## src/rtl/mr_booth_multiplier.sv

```systemverilog
// -----------------------------------------------------------------------------
// mr_booth_multiplier
//
// Multi-cycle signed radix-2 Booth multiplier. One Booth iteration per clock.
// The 32-bit product is returned as a high half (mr_out, feeds the
// seven-segment display stage's MR input) and a low half (acc_out).
//
// Handshake: start is sampled only in IDLE. busy is high outside IDLE. done
// is a registered one-cycle pulse. Results hold until the next completion.
// With start accepted at edge E0, iterations run at E1..E16. done is high
// after E16. The block is back in IDLE after E17.
//
// Ports
//   clk      in   system clock, all state on rising edge
//   rst_n    in   asynchronous active-low reset
//   start    in   request a multiply (ignored unless IDLE)
//   a_in     in   WIDTH  multiplicand (ACC), two's complement
//   b_in     in   WIDTH  multiplier (MBR), two's complement
//   busy     out  high whenever state != IDLE
//   done     out  one-cycle pulse, results valid
//   acc_out  out  WIDTH  product[WIDTH-1:0]
//   mr_out   out  WIDTH  product[2*WIDTH-1:WIDTH]
//   ovf      out  only when MUL_OVF_FLAG_EN is defined. It is set when the
//                 product does not fit in WIDTH signed bits.
//
// Configuration
//   MUL_OVF_FLAG_EN  adds the registered ovf output.
//
// Only WIDTH = 16 is supported.
// -----------------------------------------------------------------------------
module mr_booth_multiplier #(
  parameter int WIDTH = 16
) (
  input  logic             clk,
  input  logic             rst_n,
  input  logic             start,
  input  logic [WIDTH-1:0] a_in,
  input  logic [WIDTH-1:0] b_in,
  output logic             busy,
  output logic             done,
  output logic [WIDTH-1:0] acc_out,
  output logic [WIDTH-1:0] mr_out
`ifdef MUL_OVF_FLAG_EN
  ,
  output logic             ovf
`endif
);

  localparam int CW = $clog2(WIDTH);
  localparam logic [CW-1:0] LAST_ITER = CW'(WIDTH - 1);

  typedef enum logic [1:0] {
    S_IDLE,
    S_RUN,
    S_DONE
  } state_t;

  state_t state;
  state_t state_next;

  // A and M carry one extra sign bit, so A +/- M cannot overflow.
  // This holds even for M = -2^(WIDTH-1).
  logic [WIDTH:0]   a_reg;
  logic [WIDTH:0]   m_reg;
  logic [WIDTH-1:0] q_reg;
  logic             q_m1;
  logic [CW-1:0]    count;

  logic [WIDTH:0]   addsub;
  logic [WIDTH:0]   a_next;
  logic [WIDTH-1:0] q_next;
  logic             accept;
  logic             last_iter;

  assign accept    = (state == S_IDLE) && start;
  assign last_iter = (state == S_RUN) && (count == LAST_ITER);
  assign busy      = (state != S_IDLE);

  // ---------------------------------------------------------------------------
  // State register
  // ---------------------------------------------------------------------------
  // NOTE: sequential state uses non-blocking (<=) so every register samples
  // pre-edge values; blocking here would create order-dependent races.
  always_ff @(posedge clk or negedge rst_n) begin
    if (!rst_n) begin
      state <= S_IDLE;
    end else begin
      state <= state_next;
    end
  end

  // ---------------------------------------------------------------------------
  // Next-state logic
  // ---------------------------------------------------------------------------
  // NOTE: assigning a default first means no path leaves state_next
  // unassigned, so no latch is inferred.
  always_comb begin
    state_next = state;
    unique case (state)
      S_IDLE: if (start)     state_next = S_RUN;
      S_RUN:  if (last_iter) state_next = S_DONE;
      S_DONE:                state_next = S_IDLE;
      default:               state_next = S_IDLE;
    endcase
  end

  // ---------------------------------------------------------------------------
  // One Booth step. The recoding pair {Q[0], Q-1} selects A-M, A+M or A.
  // Then {A,Q,Q-1} is shifted right arithmetically, replicating A's sign.
  // ---------------------------------------------------------------------------
  always_comb begin
    addsub = a_reg;
    case ({q_reg[0], q_m1})
      2'b10:   addsub = a_reg - m_reg;
      2'b01:   addsub = a_reg + m_reg;
      default: addsub = a_reg;
    endcase
    a_next = {addsub[WIDTH], addsub[WIDTH:1]};
    q_next = {addsub[0], q_reg[WIDTH-1:1]};
  end

  // ---------------------------------------------------------------------------
  // Datapath registers
  // ---------------------------------------------------------------------------
  always_ff @(posedge clk or negedge rst_n) begin
    if (!rst_n) begin
      a_reg <= '0;
      m_reg <= '0;
      q_reg <= '0;
      q_m1  <= 1'b0;
      count <= '0;
    end else if (accept) begin
      // Operands are captured only here. Later changes on a_in/b_in do not
      // disturb the operation in flight.
      a_reg <= '0;
      m_reg <= {a_in[WIDTH-1], a_in};
      q_reg <= b_in;
      q_m1  <= 1'b0;
      count <= '0;
    end else if (state == S_RUN) begin
      a_reg <= a_next;
      q_reg <= q_next;
      q_m1  <= q_reg[0];
      count <= count + 1'b1;
    end
  end

  // ---------------------------------------------------------------------------
  // Result registers. They update only on the final iteration and otherwise
  // hold the last completed product. The post-shift values are the product.
  // ---------------------------------------------------------------------------
  always_ff @(posedge clk or negedge rst_n) begin
    if (!rst_n) begin
      done    <= 1'b0;
      acc_out <= '0;
      mr_out  <= '0;
    end else begin
      done <= last_iter;
      if (last_iter) begin
        acc_out <= q_next;
        mr_out  <= a_next[WIDTH-1:0];
      end
    end
  end

`ifdef MUL_OVF_FLAG_EN
  // The product fits in WIDTH signed bits only when the high half is a pure
  // sign extension of the low half.
  always_ff @(posedge clk or negedge rst_n) begin
    if (!rst_n) begin
      ovf <= 1'b0;
    end else if (last_iter) begin
      ovf <= (a_next[WIDTH-1:0] != {WIDTH{q_next[WIDTH-1]}});
    end
  end
`endif

endmodule

```

## config.mk

```make
export PLATFORM = asap7
export DESIGN_NAME = mr_booth_multiplier
export DESIGN_NICKNAME = d
export VERILOG_FILES = /design/src/rtl/mr_booth_multiplier.sv
export SDC_FILE = /design/constraint.sdc
export NUM_CORES = 1
export LEC_CHECK = 0
export BUFFER_PORTS_ARGS = -buffer_cell BUFx2_ASAP7_75t_R
export CORE_UTILIZATION = 65
export CORNER = TC
export CTS_CLUSTER_SIZE = 20
export DETAILED_ROUTE_END_ITERATION = 6
export PLACE_DENSITY = 0.95
export SLEW_MARGIN = 10
export SYNTH_ARGS = -nofsm -noshare
export SYNTH_HDL_FRONTEND = slang
export SYNTH_SLANG_ARGS = --single-unit
export TNS_END_PERCENT = 20
```

## constraint.sdc

```tcl
# times in ps, capacitances in fF
create_clock -name clk -period 1275 [get_ports clk]
set_input_delay 318.75 -clock clk [delete_from_list [all_inputs] [get_ports clk]]
set_output_delay 318.75 -clock clk [all_outputs]
set_load 5 [all_outputs]
```

After elaboration in Yosys (flattened, before gate mapping)
Cells that the tools add are included.
{"block": "totals", "register_bits": 89, "latch_bits": 0, "mem_bits_rw": 0, "romBits": 0, "output_inout_bits": 34, "wordCells": 36, "mem_count": 0}
{"block": "op_classes", "add_sub_neg": 3, "mul": 0, "n_div": 0, "magnitude_cmp": 0, "eq_ne": 6, "shift": 0, "n_mux": 12, "n_bitwise": 0, "n_reduce_logical": 6}
{"operator": "2-to-1 mux 17 bit", "n": 2}
{"operator": "case mux 17 bit (2 select lines)", "n": 1}
{"operator": "2-to-1 mux 16 bit", "n": 2}
{"operator": "adder 17 bit", "n": 1}
{"operator": "subtractor 17 bit", "n": 1}
{"operator": "2-to-1 mux 4 bit", "n": 2}
{"operator": "adder 4 x 1 -> 4 bit (second input constant)", "n": 1}
{"operator": "equality test 2 x 1 -> 1 bit (second input constant)", "n": 2}
{"operator": "equality test 4 bit (second input constant)", "n": 1}
{"operator": "2-to-1 mux 2 bit", "n": 2}
{"operator": "inequality test 2 bit (second input constant)", "n": 2}
{"operator": "case mux 2 bit (2 select lines)", "n": 1}
{"operator": "nonzero test 2 bit", "n": 2}
{"operator": "equality test 2 bit (second input constant)", "n": 1}
{"operator": "logical AND 1 bit", "n": 2}
{"operator": "logical NOT 2 bit", "n": 1}
{"operator": "2-to-1 mux 1 bit", "n": 2}
{"operator": "AND reduction 2 bit", "n": 1}

Logic depth before layout (Yosys ltp)
Gate-level depths: netlist of run 1.
{"block": "logic_depth", "ltp_word": 4, "depth_mapped": 13, "mapped_depth_nobuf": 12}

Least setup slack after synthesis of run 1
OpenSTA, ideal clock, no wires.
{"block": "synth_path", "path_kind": "register to register", "startpoint": "register q_reg[0]", "endpoint": "register a_reg[13]", "arrival_ps": 471.1, "t_required_ps": 1253.4, "path_slack_ps": 782.2, "path_stages_with_launch": 14, "path_buffers": 1, "period_less_slack_ps": 492.8, "cell_sequence": "DFFASRHQNx1 -> BUFx2 -> INVx1 -> OA21x2 -> XNOR2x2 -> FAx1 -> AND4x1 -> OA33x2 -> AO211x2 -> AO211x2 -> AND3x1 -> OA21x2 -> XNOR2x1 -> AO221x1"}
{"block": "synth_via", "elab_chain_len": 4, "word_cells_on_any_way": 5, "cone_classes": "2 x eq/ne; 3 x mux"}
{"item": "start, declared", "line_no": "65", "text": "logic [WIDTH-1:0] q_reg;"}
{"item": "start signal, assigned", "line_no": "137", "text": "q_reg <= b_in;"}
{"item": "start signal, assigned", "line_no": "142", "text": "q_reg <= q_next;"}
{"item": "equality test 2 x 1 -> 1 bit / equality test 2 bit (equally long branches)", "line_no": "113", "text": "case ({q_reg[0], q_m1})"}
{"item": "case mux 17 bit (2 select lines) *", "line_no": "113"}
{"item": "2-to-1 mux 17 bit *", "line_no": "140", "text": "end else if (state == S_RUN) begin"}
{"item": "2-to-1 mux 17 bit *", "line_no": "132", "text": "end else if (accept) begin"}
{"item": "end signal, assigned", "line_no": "141", "text": "a_reg <= a_next;"}
{"item": "end, declared", "line_no": "63", "text": "logic [WIDTH:0] a_reg;"}
Every way passes the cells marked *; elsewhere a longest branch is shown, timed or not. The select of a mux whose other input is x is not followed.
A chain may end at the register's enable or synchronous reset.

Final worst setup path of run 1
{"block": "layout_path", "startpoint": "register state[0]", "endpoint": "register mr_out[11]"}
{"block": "layout_via", "elab_chain_len": 2}
{"item": "start, declared", "line_no": "58", "text": "state_t state;"}
{"item": "start signal, assigned", "line_no": "88", "text": "state <= state_next;"}
{"item": "equality test 2 x 1 -> 1 bit", "line_no": "76", "text": "assign last_iter = (state == S_RUN) && (count == LAST_ITER);"}
{"item": "logical AND 1 bit", "line_no": "76"}
{"item": "end signal, assigned", "line_no": "161", "text": "mr_out <= a_next[WIDTH-1:0];"}
{"item": "end, declared", "line_no": "42", "text": "output logic [WIDTH-1:0] mr_out"}
No other way between the ends.

==> run_results.csv, run 1 <==
group,metric,value,unit
floorplan,ios,69,
drt,drt_wl_total,1.89,mm
critical_path,crit-reg2reg-launch,"state[0]",
sta,timing.fmax,1670,MHz
clock_tree,number_of_sinks_driven_by_the_clock_tree,88,
drt,vias_per_cell,7.76,
critical_path,critical_path.endpoint,"mr_out[11]",
layout,fillCellCount,622,
critical_path,reg2reg_to,"mr_out[11]",
clock_tree,cts_root_buffer,"BUFx4_ASAP7_75t_R",
sta,setup_total_negative_slack,0,ps
critical_path,cp.arrival,648,ps
clock_tree,tritoncts.num_buffers,9,
global_route,grt_remaining_overflow,0,
place,detailedPlacementHpwl,1.37,mm
logic_synthesis,synth_area,91.7,um2
logic_synthesis,synth_top_area_share,36.4,%
floorplan,starting_density_of_the_core,66.8,%
place,pre_cts_ws,700,ps
logic_synthesis,synth_area_leader_cell,"DFFASRHQNx1_ASAP7_75t_R",
floorplan,row_count,43,
sta,fin_skew,4.36,ps
sta,final.period_utilization,47.0,%
logic_synthesis,yosys_register_bits,88,
sta,timing.final.setup_violations,0,
floorplan,core-area,137,um2
drt,wire_per_inst,2.11,um
floorplan,die_width,13.9,um
sta,postLayoutSetupSlackWorst,675,ps
layout,antenna_cells_inserted,0,
logic_synthesis,async_reset_ff_share,100,%
clock_tree,cts_tree,"done",
critical_path,cp_top_family,"simple AND/OR/NAND/NOR gates",
critical_path,setup.worst_path.start_class,"register",
critical_path,timing_worst_setup_path_type,"register to register",
critical_path,timing.critical_path.slowest_stage_cell,"NAND2x1_ASAP7_75t_R",
critical_path,timing.critical_path.mode_cell,"INVx1_ASAP7_75t_R",
logic_synthesis,synthTopCellsByCount,"AO21x1_ASAP7_75t_R (88), DFFASRHQNx1_ASAP7_75t_R (88), INVx1_ASAP7_75t_R (86)",
worst_hold_path,worst_min_delay_path_category,"register to register",
logic_synthesis,yosys_warnings,1,
critical_path,cpPeakStageDelay,146,ps
critical_path,cp.required,1324,ps
clock_tree,number_of_buffers_inserted_by_hold_repair_at_cts,0,
sta,slew_violations,0,
drt,drt-pass1-iter-count,4,
logic_synthesis,synth-main-ff-cell,"DFFASRHQNx1_ASAP7_75t_R",
global_route,grt_util_all_layers,11.9,%
critical_path,r2r_setup_slack,675,ps
critical_path,crit_path_max_fanout,34,
logic_synthesis,synthTopCellsByArea,"DFFASRHQNx1_ASAP7_75t_R (36%), AO21x1_ASAP7_75t_R (8.4%), XNOR2x2_ASAP7_75t_R (5.4%)",
logic_synthesis,distinct_cell_type_count_after_synthesis,45,
drt,via_count,6932,
layout,stdcell_area,101,um2
sta,worst_slew_margin_rel,20.5,%
layout,flow.area_growth_from_synthesis,9.93,%
clock_tree,ctsLongestPathBuffers,2,
clock_tree,cts.htree.levels,3,
place,port_buf_inserts,68,
run_status,result_of_the_run,"completed",
global_route,first_global_vias,6325,
layout,layout-drive-gt1-share,31.1,%
clock_tree,worst_setup_hold_path_clk_slew,29,ps
drt,postRouteAntennaNets,0,
critical_path,timing.critical_path.depth,7,
drt,route.detailed.drc,0,
floorplan,fp.dieArea,193,um2
flow_run,max_cap_violations,0,
sta,worstMarginPinSlew,254,ps
floorplan,chipHeight,13.9,um
critical_path,reg2reg_depth,7,
place,gp_congestion,0.586,
critical_path,worst-path-buf-inv,2,
layout,nNetsFinal,838,
global_route,global_route_wire_length_before_repair,3.03,mm
sta,timing.final.crit_period,600,ps
clock_tree,post-cts-setup-buffer-count,0,
critical_path,timing.critical_path.to_type,"register",
global_route,largest_net_degree_at_the_start_of_global_routing,59,
drt,first_iter_violations,224,
place,dpl-instance-area,99.3,um2
clock_tree,cts_resized,0,
logic_synthesis,synth_area_per_cell,0.135,um2
logic_synthesis,synth_sequential_area_ratio,36.4,%
sta,timing_hold_violations_final,0,
critical_path,path_cells,"INVx1 -> AND2x2 -> NAND2x1 -> INVx1 -> AND3x1 -> AO21x1 -> AOI211x1",
sta,setup_repair_after_global_routing_missed_its_margin,"false",
logic_synthesis,synthesis.instances,681,
critical_path,crit_start,"state[0]",
clock_tree,clock_latency,67,ps
metrics by stage:
step                      util, %  std cells  hold slack, ps
after floorplan                 -        768            55.2
after global placement       72.3        877            57.6
after detailed placement     72.3        877            58.8
after CTS                    73.4        893            57.8
after global routing         73.4        893            59.5
final                        73.4        893            57.5
cell type report:
type,instances,area [um2],area share [%]
clock buffers,11,1.06,1.06
clock inverters,5,0.510,0.506
multi-input cells,458,50.6,50.1
well taps,86,2.51,2.49
repair buffers,70,5.15,5.10
tie cells,88,3.85,3.82
flip-flops and latches,88,33.4,33.1
inverters,87,3.83,3.80
cells in the final DEF (no fill, tap or decap), types with 4 or more instances in the layout:
cell type                count
OR4x1_ASAP7_75t_R            8
OA22x2_ASAP7_75t_R           4
AO32x1_ASAP7_75t_R          35
MAJx2_ASAP7_75t_R            6
AND4x1_ASAP7_75t_R           8
XNOR2x2_ASAP7_75t_R         31
XOR2x2_ASAP7_75t_R           7
XNOR2x1_ASAP7_75t_R          6
OA211x2_ASAP7_75t_R         13
TIEHIx1_ASAP7_75t_R         88
NAND2x1_ASAP7_75t_R         22
OR2x2_ASAP7_75t_R           16
DFFASRHQNx1_ASAP7_75t_R     88
BUFx2_ASAP7_75t_R           69
AND2x2_ASAP7_75t_R          34
AND3x1_ASAP7_75t_R          22
INVx1_ASAP7_75t_R           86
NOR2x1_ASAP7_75t_R          33
NOR3x1_ASAP7_75t_R           4
AOI21x1_ASAP7_75t_R          5
AO21x1_ASAP7_75t_R          88
AO221x1_ASAP7_75t_R          5
AOI211x1_ASAP7_75t_R         9
BUFx4_ASAP7_75t_R            9
AO211x2_ASAP7_75t_R          5
OAI21x1_ASAP7_75t_R         15
OA21x2_ASAP7_75t_R          39
OR3x1_ASAP7_75t_R           20
cell families after synthesis:
family                   count (synthesis)  share of synthesized area (%)
AO/OA/AOI/OAI                          233                           28.5
XOR/XNOR                                44                           7.79
adder cells (fa/ha/maj)                  7                           1.08
buffers and inverters                  134                           8.46
flip-flops                              88                           36.4
other                                    1                         0.0477
AND/OR/NAND/NOR                        174                           17.8
routing by layer:
| metal | part of all wire [%] | up-vias | track usage (%) | wire [um] |
|---|---|---|---|---|
| M7 | 0 | - | 0 | 0 |
| M3 | 54 | 614 | 25.9 | 1020 |
| M1 | - | 2519 | - | - |
| M4 | 13 | 76 | 2.48 | 242 |
| M5 | 3.4 | 0 | 3.57 | 65 |
| M2 | 30 | 3723 | 26.1 | 560 |
| M6 | 0 | 0 | 0 | 0 |
worst min path at each step:
stage,slack (ps),depth (start not counted),from,endpoint
CTS,58,1,mr_out[8],mr_out[8]
finish,57,1,mr_out[8],mr_out[8]
global placement,58,1,mr_out[15],mr_out[15]
floorplan,55,1,mr_out[15],mr_out[15]
global route,59,1,mr_out[15],mr_out[15]
detailed placement,59,1,mr_out[8],mr_out[8]
Power of run 1 is left out: the tool's default activity adds up to more than one toggle a clock period on the data nets, which glitch-free logic cannot reach.
==> run 2, diff against run 1 <==
--- a/config.mk
+++ b/config.mk
@@ -6,11 +6,11 @@
 export NUM_CORES = 1
 export LEC_CHECK = 0
 export BUFFER_PORTS_ARGS = -buffer_cell BUFx2_ASAP7_75t_R
-export CORE_UTILIZATION = 65
+export CORE_UTILIZATION = 60
 export CORNER = TC
 export CTS_CLUSTER_SIZE = 20
 export DETAILED_ROUTE_END_ITERATION = 6
-export PLACE_DENSITY = 0.95
+export PLACE_DENSITY = 0.92
 export SLEW_MARGIN = 10
 export SYNTH_ARGS = -nofsm -noshare
 export SYNTH_HDL_FRONTEND = slang
==> constraint.sdc (replaced) <==
# times in ps, capacitances in fF
create_clock -name clk -period 570 [get_ports clk]
set_input_delay 142.5 -clock clk [delete_from_list [all_inputs] [get_ports clk]]
set_output_delay 142.5 -clock clk [all_outputs]
set_load 5 [all_outputs]
==> run_results.csv, run 2 (synthesis gave the netlist of run 1 again) <==
group,metric,value,unit
worst_hold_path,min_from,"mr_out[15]",
sta,postLayoutSetupSlackWorst,76.8,ps
global_route,first_global_vias,6252,
worst_hold_path,worst_min_delay_path_category,"register to register",
layout,nNetsFinal,843,
place,port_buf_inserts,68,
drt,first_iter_violations,283,
floorplan,die_width,14.4,um
floorplan,starting_density_of_the_core,61.3,%
sta,setup_repair_after_global_routing_missed_its_margin,"false",
floorplan,core-area,150,um2
critical_path,timing.critical_path.to_type,"register",
sta,timing.fmax,2030,MHz
place,gp_congestion,0.560,
critical_path,worst-path-buf-inv,0,
floorplan,row_count,45,
critical_path,setup.worst_path.start_class,"register",
drt,route.detailed.drc,0,
clock_tree,clock_latency,67,ps
sta,fin_skew,5.13,ps
critical_path,crit_path_max_fanout,12,
layout,final_cells,902,
clock_tree,cts_resized,0,
critical_path,timing_worst_setup_path_type,"register to register",
drt,postRouteAntennaNets,0,
layout,flow.area_growth_from_synthesis,11.5,%
clock_tree,cts_root_buffer,"BUFx4_ASAP7_75t_R",
global_route,global_route_wire_length_before_repair,3.03,mm
sta,worstMarginPinSlew,242,ps
drt,wire_per_inst,2.07,um
critical_path,cp.arrival,541,ps
place,placedCellCount,886,
critical_path,cpPeakStageDelay,89,ps
floorplan,ios,69,
critical_path,cp_top_family,"compound AO/OA/AOI/OAI gates",
drt,vias_per_cell,7.60,
floorplan,chipHeight,14.4,um
clock_tree,number_of_buffers_inserted_by_hold_repair_at_cts,0,
worst_hold_path,instance_count_along_the_most_critical_hold_path,1,
critical_path,timing.critical_path.mode_cell,"AO32x1_ASAP7_75t_R",
layout,antenna_cells_inserted,0,
clock_tree,number_of_sinks_driven_by_the_clock_tree,88,
sta,setup_total_negative_slack,0,ps
layout,mostFrequentLayoutCells,"AO21x1_ASAP7_75t_R (88), DFFASRHQNx1_ASAP7_75t_R (88), TIEHIx1_ASAP7_75t_R (88)",
critical_path,cp.required,618,ps
floorplan,fp.dieArea,206,um2
critical_path,crit-reg2reg-launch,"m_reg[0]",
clock_tree,cts.htree.levels,3,
sta,timing.final.setup_violations,0,
sta,final.period_utilization,86.5,%
layout,final_core_utilization,68.4,%
clock_tree,ctsLongestPathBuffers,2,
drt,via_count,6859,
sta,slew_violations,0,
sta,worst_slew_margin_rel,24.3,%
critical_path,r2r_setup_slack,77,ps
place,detailedPlacementHpwl,1.33,mm
clock_tree,cts_tree,"done",
critical_path,reg2reg_depth,10,
clock_tree,tritoncts.num_buffers,9,
run_status,result_of_the_run,"completed",
critical_path,path_cells,"AND4x2 -> AO32x1 -> XNOR2x2 -> OA211x2 -> AOI211x1 -> AO21x1 -> OR3x1 -> AND3x1 -> XNOR2x1 -> AO32x1",
flow_run,max_cap_violations,0,
global_route,grt_util_all_layers,11.1,%
global_route,largest_net_degree_at_the_start_of_global_routing,65,
critical_path,timing.critical_path.slowest_stage_cell,"DFFASRHQNx1_ASAP7_75t_R",
global_route,grt_remaining_overflow,0,
worst_hold_path,whs_endpoint,"mr_out[15]",
place,pre_cts_ws,81.6,ps
drt,drt_wl_total,1.86,mm
clock_tree,worst_setup_hold_path_clk_slew,30,ps
sta,timing.final.crit_period,493,ps
drt,drt-pass1-iter-count,4,
critical_path,reg2reg_to,"a_reg[6]",
layout,layout-drive-gt1-share,31.5,%
clock_tree,post-cts-setup-buffer-count,0,
sta,timing_hold_violations_final,0,
run 2: how the worst max path moves through the flow:
stage          depth (start not counted)   endpoint  startpoint  slack (ps)
5_1_grt                               10   a_reg[6]    m_reg[0]          66
4_1_cts                               10   a_reg[6]    m_reg[0]          82
3_5_place_dp                          10   a_reg[6]    m_reg[0]          82
6_report                              10   a_reg[6]    m_reg[0]          77
3_3_place_gp                          10  a_reg[12]    m_reg[0]          92
2_1_floorplan                         13  a_reg[13]    q_reg[0]          77
run 2: final cells by class:
type,instances,area (um2)
sequential,88,33.4
fill,759,47.3
multi-input combinational,458,50.6
inverter,87,3.83
tie,88,3.85
timing repair buffer,75,5.58
clock buffer,11,1.30
clock inverter,5,1.17
tap,90,2.62
run 2: worst reg2reg max path, stage delays in order (launching register included):
cell and delay (ps):
DFFASRHQNx1_ASAP7_75t_R 89, AND4x2_ASAP7_75t_R 71, AO32x1_ASAP7_75t_R 45, XNOR2x2_ASAP7_75t_R 46
OA211x2_ASAP7_75t_R 39, AOI211x1_ASAP7_75t_R 35, AO21x1_ASAP7_75t_R 43, OR3x1_ASAP7_75t_R 25
AND3x1_ASAP7_75t_R 29, XNOR2x1_ASAP7_75t_R 25, AO32x1_ASAP7_75t_R 29
run 2: per-layer routing:
| layer | global-route usage, % | up-vias | routed length (um) |
|---|---|---|---|
| M3 | 23.6 | 529 | 986 |
| M6 | 0 | 0 | 0 |
| M5 | 3.27 | 0 | 56 |
| M2 | 24.5 | 3735 | 608 |
| M4 | 2.63 | 63 | 212 |
| M7 | 0 | - | 0 |
| M1 | - | 2532 | - |
run 2: stage by stage:
step | hold slack [ps] | cell area (um2)
after floorplan | 55.2 | 95.5
after global placement | 57.6 | 99.8
after detailed placement | 58.4 | 99.8
after CTS | 57.3 | 102
after global routing | 58.6 | 102
final | 57.2 | 102
Power of run 2 is left out for the same reason.
==> run 3, diff against run 2 <==
--- a/config.mk
+++ b/config.mk
@@ -6,11 +6,11 @@
 export NUM_CORES = 1
 export LEC_CHECK = 0
 export BUFFER_PORTS_ARGS = -buffer_cell BUFx2_ASAP7_75t_R
-export CORE_UTILIZATION = 60
+export CORE_UTILIZATION = 65
 export CORNER = TC
 export CTS_CLUSTER_SIZE = 20
 export DETAILED_ROUTE_END_ITERATION = 6
-export PLACE_DENSITY = 0.92
+export PLACE_DENSITY = 0.95
 export SLEW_MARGIN = 10
 export SYNTH_ARGS = -nofsm -noshare
 export SYNTH_HDL_FRONTEND = slang
==> constraint.sdc (replaced) <==
# times in ps, capacitances in fF
create_clock -name clk -period 630 [get_ports clk]
set_input_delay 157.5 -clock clk [delete_from_list [all_inputs] [get_ports clk]]
set_output_delay 157.5 -clock clk [all_outputs]
set_load 5 [all_outputs]
==> run_results.csv, run 3 (synthesis gave the netlist of run 1 again) <==
group,metric,value,unit
run_status,result_of_the_run,"completed",
critical_path,crit_path_max_fanout,8,
sta,final.period_utilization,79.0,%
drt,first_iter_violations,262,
floorplan,chipHeight,13.9,um
critical_path,cpPeakStageDelay,90,ps
place,gp_congestion,0.568,
clock_tree,cts.htree.levels,3,
clock_tree,cts_root_buffer,"BUFx4_ASAP7_75t_R",
global_route,global_route_wire_length_before_repair,3.06,mm
critical_path,path_cells,"INVx1 -> OA21x2 -> XNOR2x2 -> FAx1 -> AND4x1 -> OA33x2 -> AO211x2 -> AO211x2 -> AND3x1 -> OA21x2 -> XNOR2x1 -> AO221x1",
sta,worst_slew_margin_rel,43.5,%
global_route,first_global_vias,6491,
global_route,grt_remaining_overflow,0,
sta,timing_hold_violations_final,0,
layout,flow.area_growth_from_synthesis,11.0,%
global_route,largest_net_degree_at_the_start_of_global_routing,59,
global_route,grt_util_all_layers,12.0,%
drt,vias_per_cell,7.74,
critical_path,critical_path.endpoint,"a_reg[13]",
sta,setup_total_negative_slack,0,ps
floorplan,core-area,137,um2
clock_tree,tritoncts.num_buffers,9,
clock_tree,ctsLongestPathBuffers,2,
critical_path,reg2reg_to,"a_reg[13]",
drt,postRouteAntennaNets,0,
drt,wire_per_inst,2.09,um
worst_hold_path,worst_min_delay_path_category,"register to register",
place,port_buf_inserts,68,
place,detailedPlacementHpwl,1.37,mm
floorplan,row_count,43,
critical_path,timing.critical_path.slowest_stage_cell,"DFFASRHQNx1_ASAP7_75t_R",
drt,drt_wl_total,1.87,mm
sta,timing.final.crit_period,498,ps
critical_path,cp.required,678,ps
critical_path,reg2reg_depth,12,
drt,drt-pass1-iter-count,4,
flow_run,max_cap_violations,0,
clock_tree,clock_latency,67,ps
clock_tree,post-cts-setup-buffer-count,0,
floorplan,die_width,13.9,um
critical_path,setup.worst_path.start_class,"register",
clock_tree,cts_tree,"done",
layout,nNetsFinal,843,
clock_tree,number_of_sinks_driven_by_the_clock_tree,88,
critical_path,r2r_setup_slack,132,ps
critical_path,crit_start,"m_reg[0]",
critical_path,cp.arrival,546,ps
clock_tree,number_of_buffers_inserted_by_hold_repair_at_cts,0,
sta,setup_repair_after_global_routing_missed_its_margin,"false",
drt,route.detailed.drc,0,
layout,mostFrequentLayoutCells,"AO21x1_ASAP7_75t_R (88), DFFASRHQNx1_ASAP7_75t_R (88), TIEHIx1_ASAP7_75t_R (88)",
drt,via_count,6954,
sta,timing.fmax,2010,MHz
critical_path,crit-reg2reg-launch,"m_reg[0]",
sta,timing.final.setup_violations,0,
sta,fin_skew,5.25,ps
layout,antenna_cells_inserted,0,
floorplan,fp.dieArea,193,um2
sta,worstMarginPinSlew,181,ps
sta,slew_violations,0,
critical_path,timing.critical_path.to_type,"register",
clock_tree,cts_resized,0,
critical_path,timing_worst_setup_path_type,"register to register",
clock_tree,worst_setup_hold_path_clk_slew,30,ps
floorplan,ios,69,
floorplan,starting_density_of_the_core,66.8,%
layout,layout-drive-gt1-share,31.5,%
==> run 3: cell types whose count changed in the layout (fill, tap and decap cells not counted) <==
cell / change
BUFx10_ASAP7_75t_R: +1
CKINVDCx5p33_ASAP7_75t_R: -1
CKINVDCx6p67_ASAP7_75t_R: -1
INVx3_ASAP7_75t_R: +1
INVx4_ASAP7_75t_R: -1
INVx6_ASAP7_75t_R: +1
==> run 3: per-layer routing <==
metal	wire length [um]	track usage (%)	vias up	part of all wire [%]
M7	0	0	-	0
M6	0	0	0	0
M5	60	3.49	0	3.2
M4	235	2.46	76	13
M3	1010	26.6	598	54
M2	567	25.8	3750	30
M1	-	-	2530	-
==> run 3: per-stage QoR <==
step	std cells	worst slack (ps)	area, um2	util (%)	hold WS [ps]
2_1_floorplan	768	137	95.5	-	55.2
3_3_place_gp	882	155	99.7	72.6	59.2
3_5_place_dp	882	140	99.7	72.6	59.7
4_1_cts	898	134	102	74.1	58.8
5_1_grt	898	114	102	74.1	59.9
6_report	898	132	102	74.1	58.9
==> run 3: how the worst min path moves through the flow <==
stage / startpoint / end / slack (ps) / depth (start not counted)
floorplan: mr_out[15] / mr_out[15] / 55 / 1
global placement: mr_out[15] / mr_out[15] / 59 / 1
detailed placement: mr_out[8] / mr_out[8] / 60 / 1
CTS: mr_out[8] / mr_out[8] / 59 / 1
global route: mr_out[8] / mr_out[8] / 60 / 1
finish: mr_out[15] / mr_out[15] / 59 / 1
==> run 3: worst max-delay path, delay by kind of cell (launching register included) <==
| family | cells | cell delay, ps |
|---|---|---|
| AO/OA/AOI/OAI | 6 | 184 |
| flip-flops | 1 | 90 |
| AND/OR/NAND/NOR | 2 | 76 |
| XOR/XNOR | 2 | 62 |
| adder cells (fa/ha/maj) | 1 | 42 |
| buffers and inverters | 1 | 24 |
==> run 3: area by class of cell <==
type	count	area [um2]
clock buffer	12	1.50
clock inverter	4	0.598
fill	600	35.5
inverter	87	3.83
multi-input combinational	458	50.6
sequential	88	33.4
tap	86	2.51
tie	88	3.85
timing repair buffer	75	5.58
Power of run 3 is left out for the same reason.
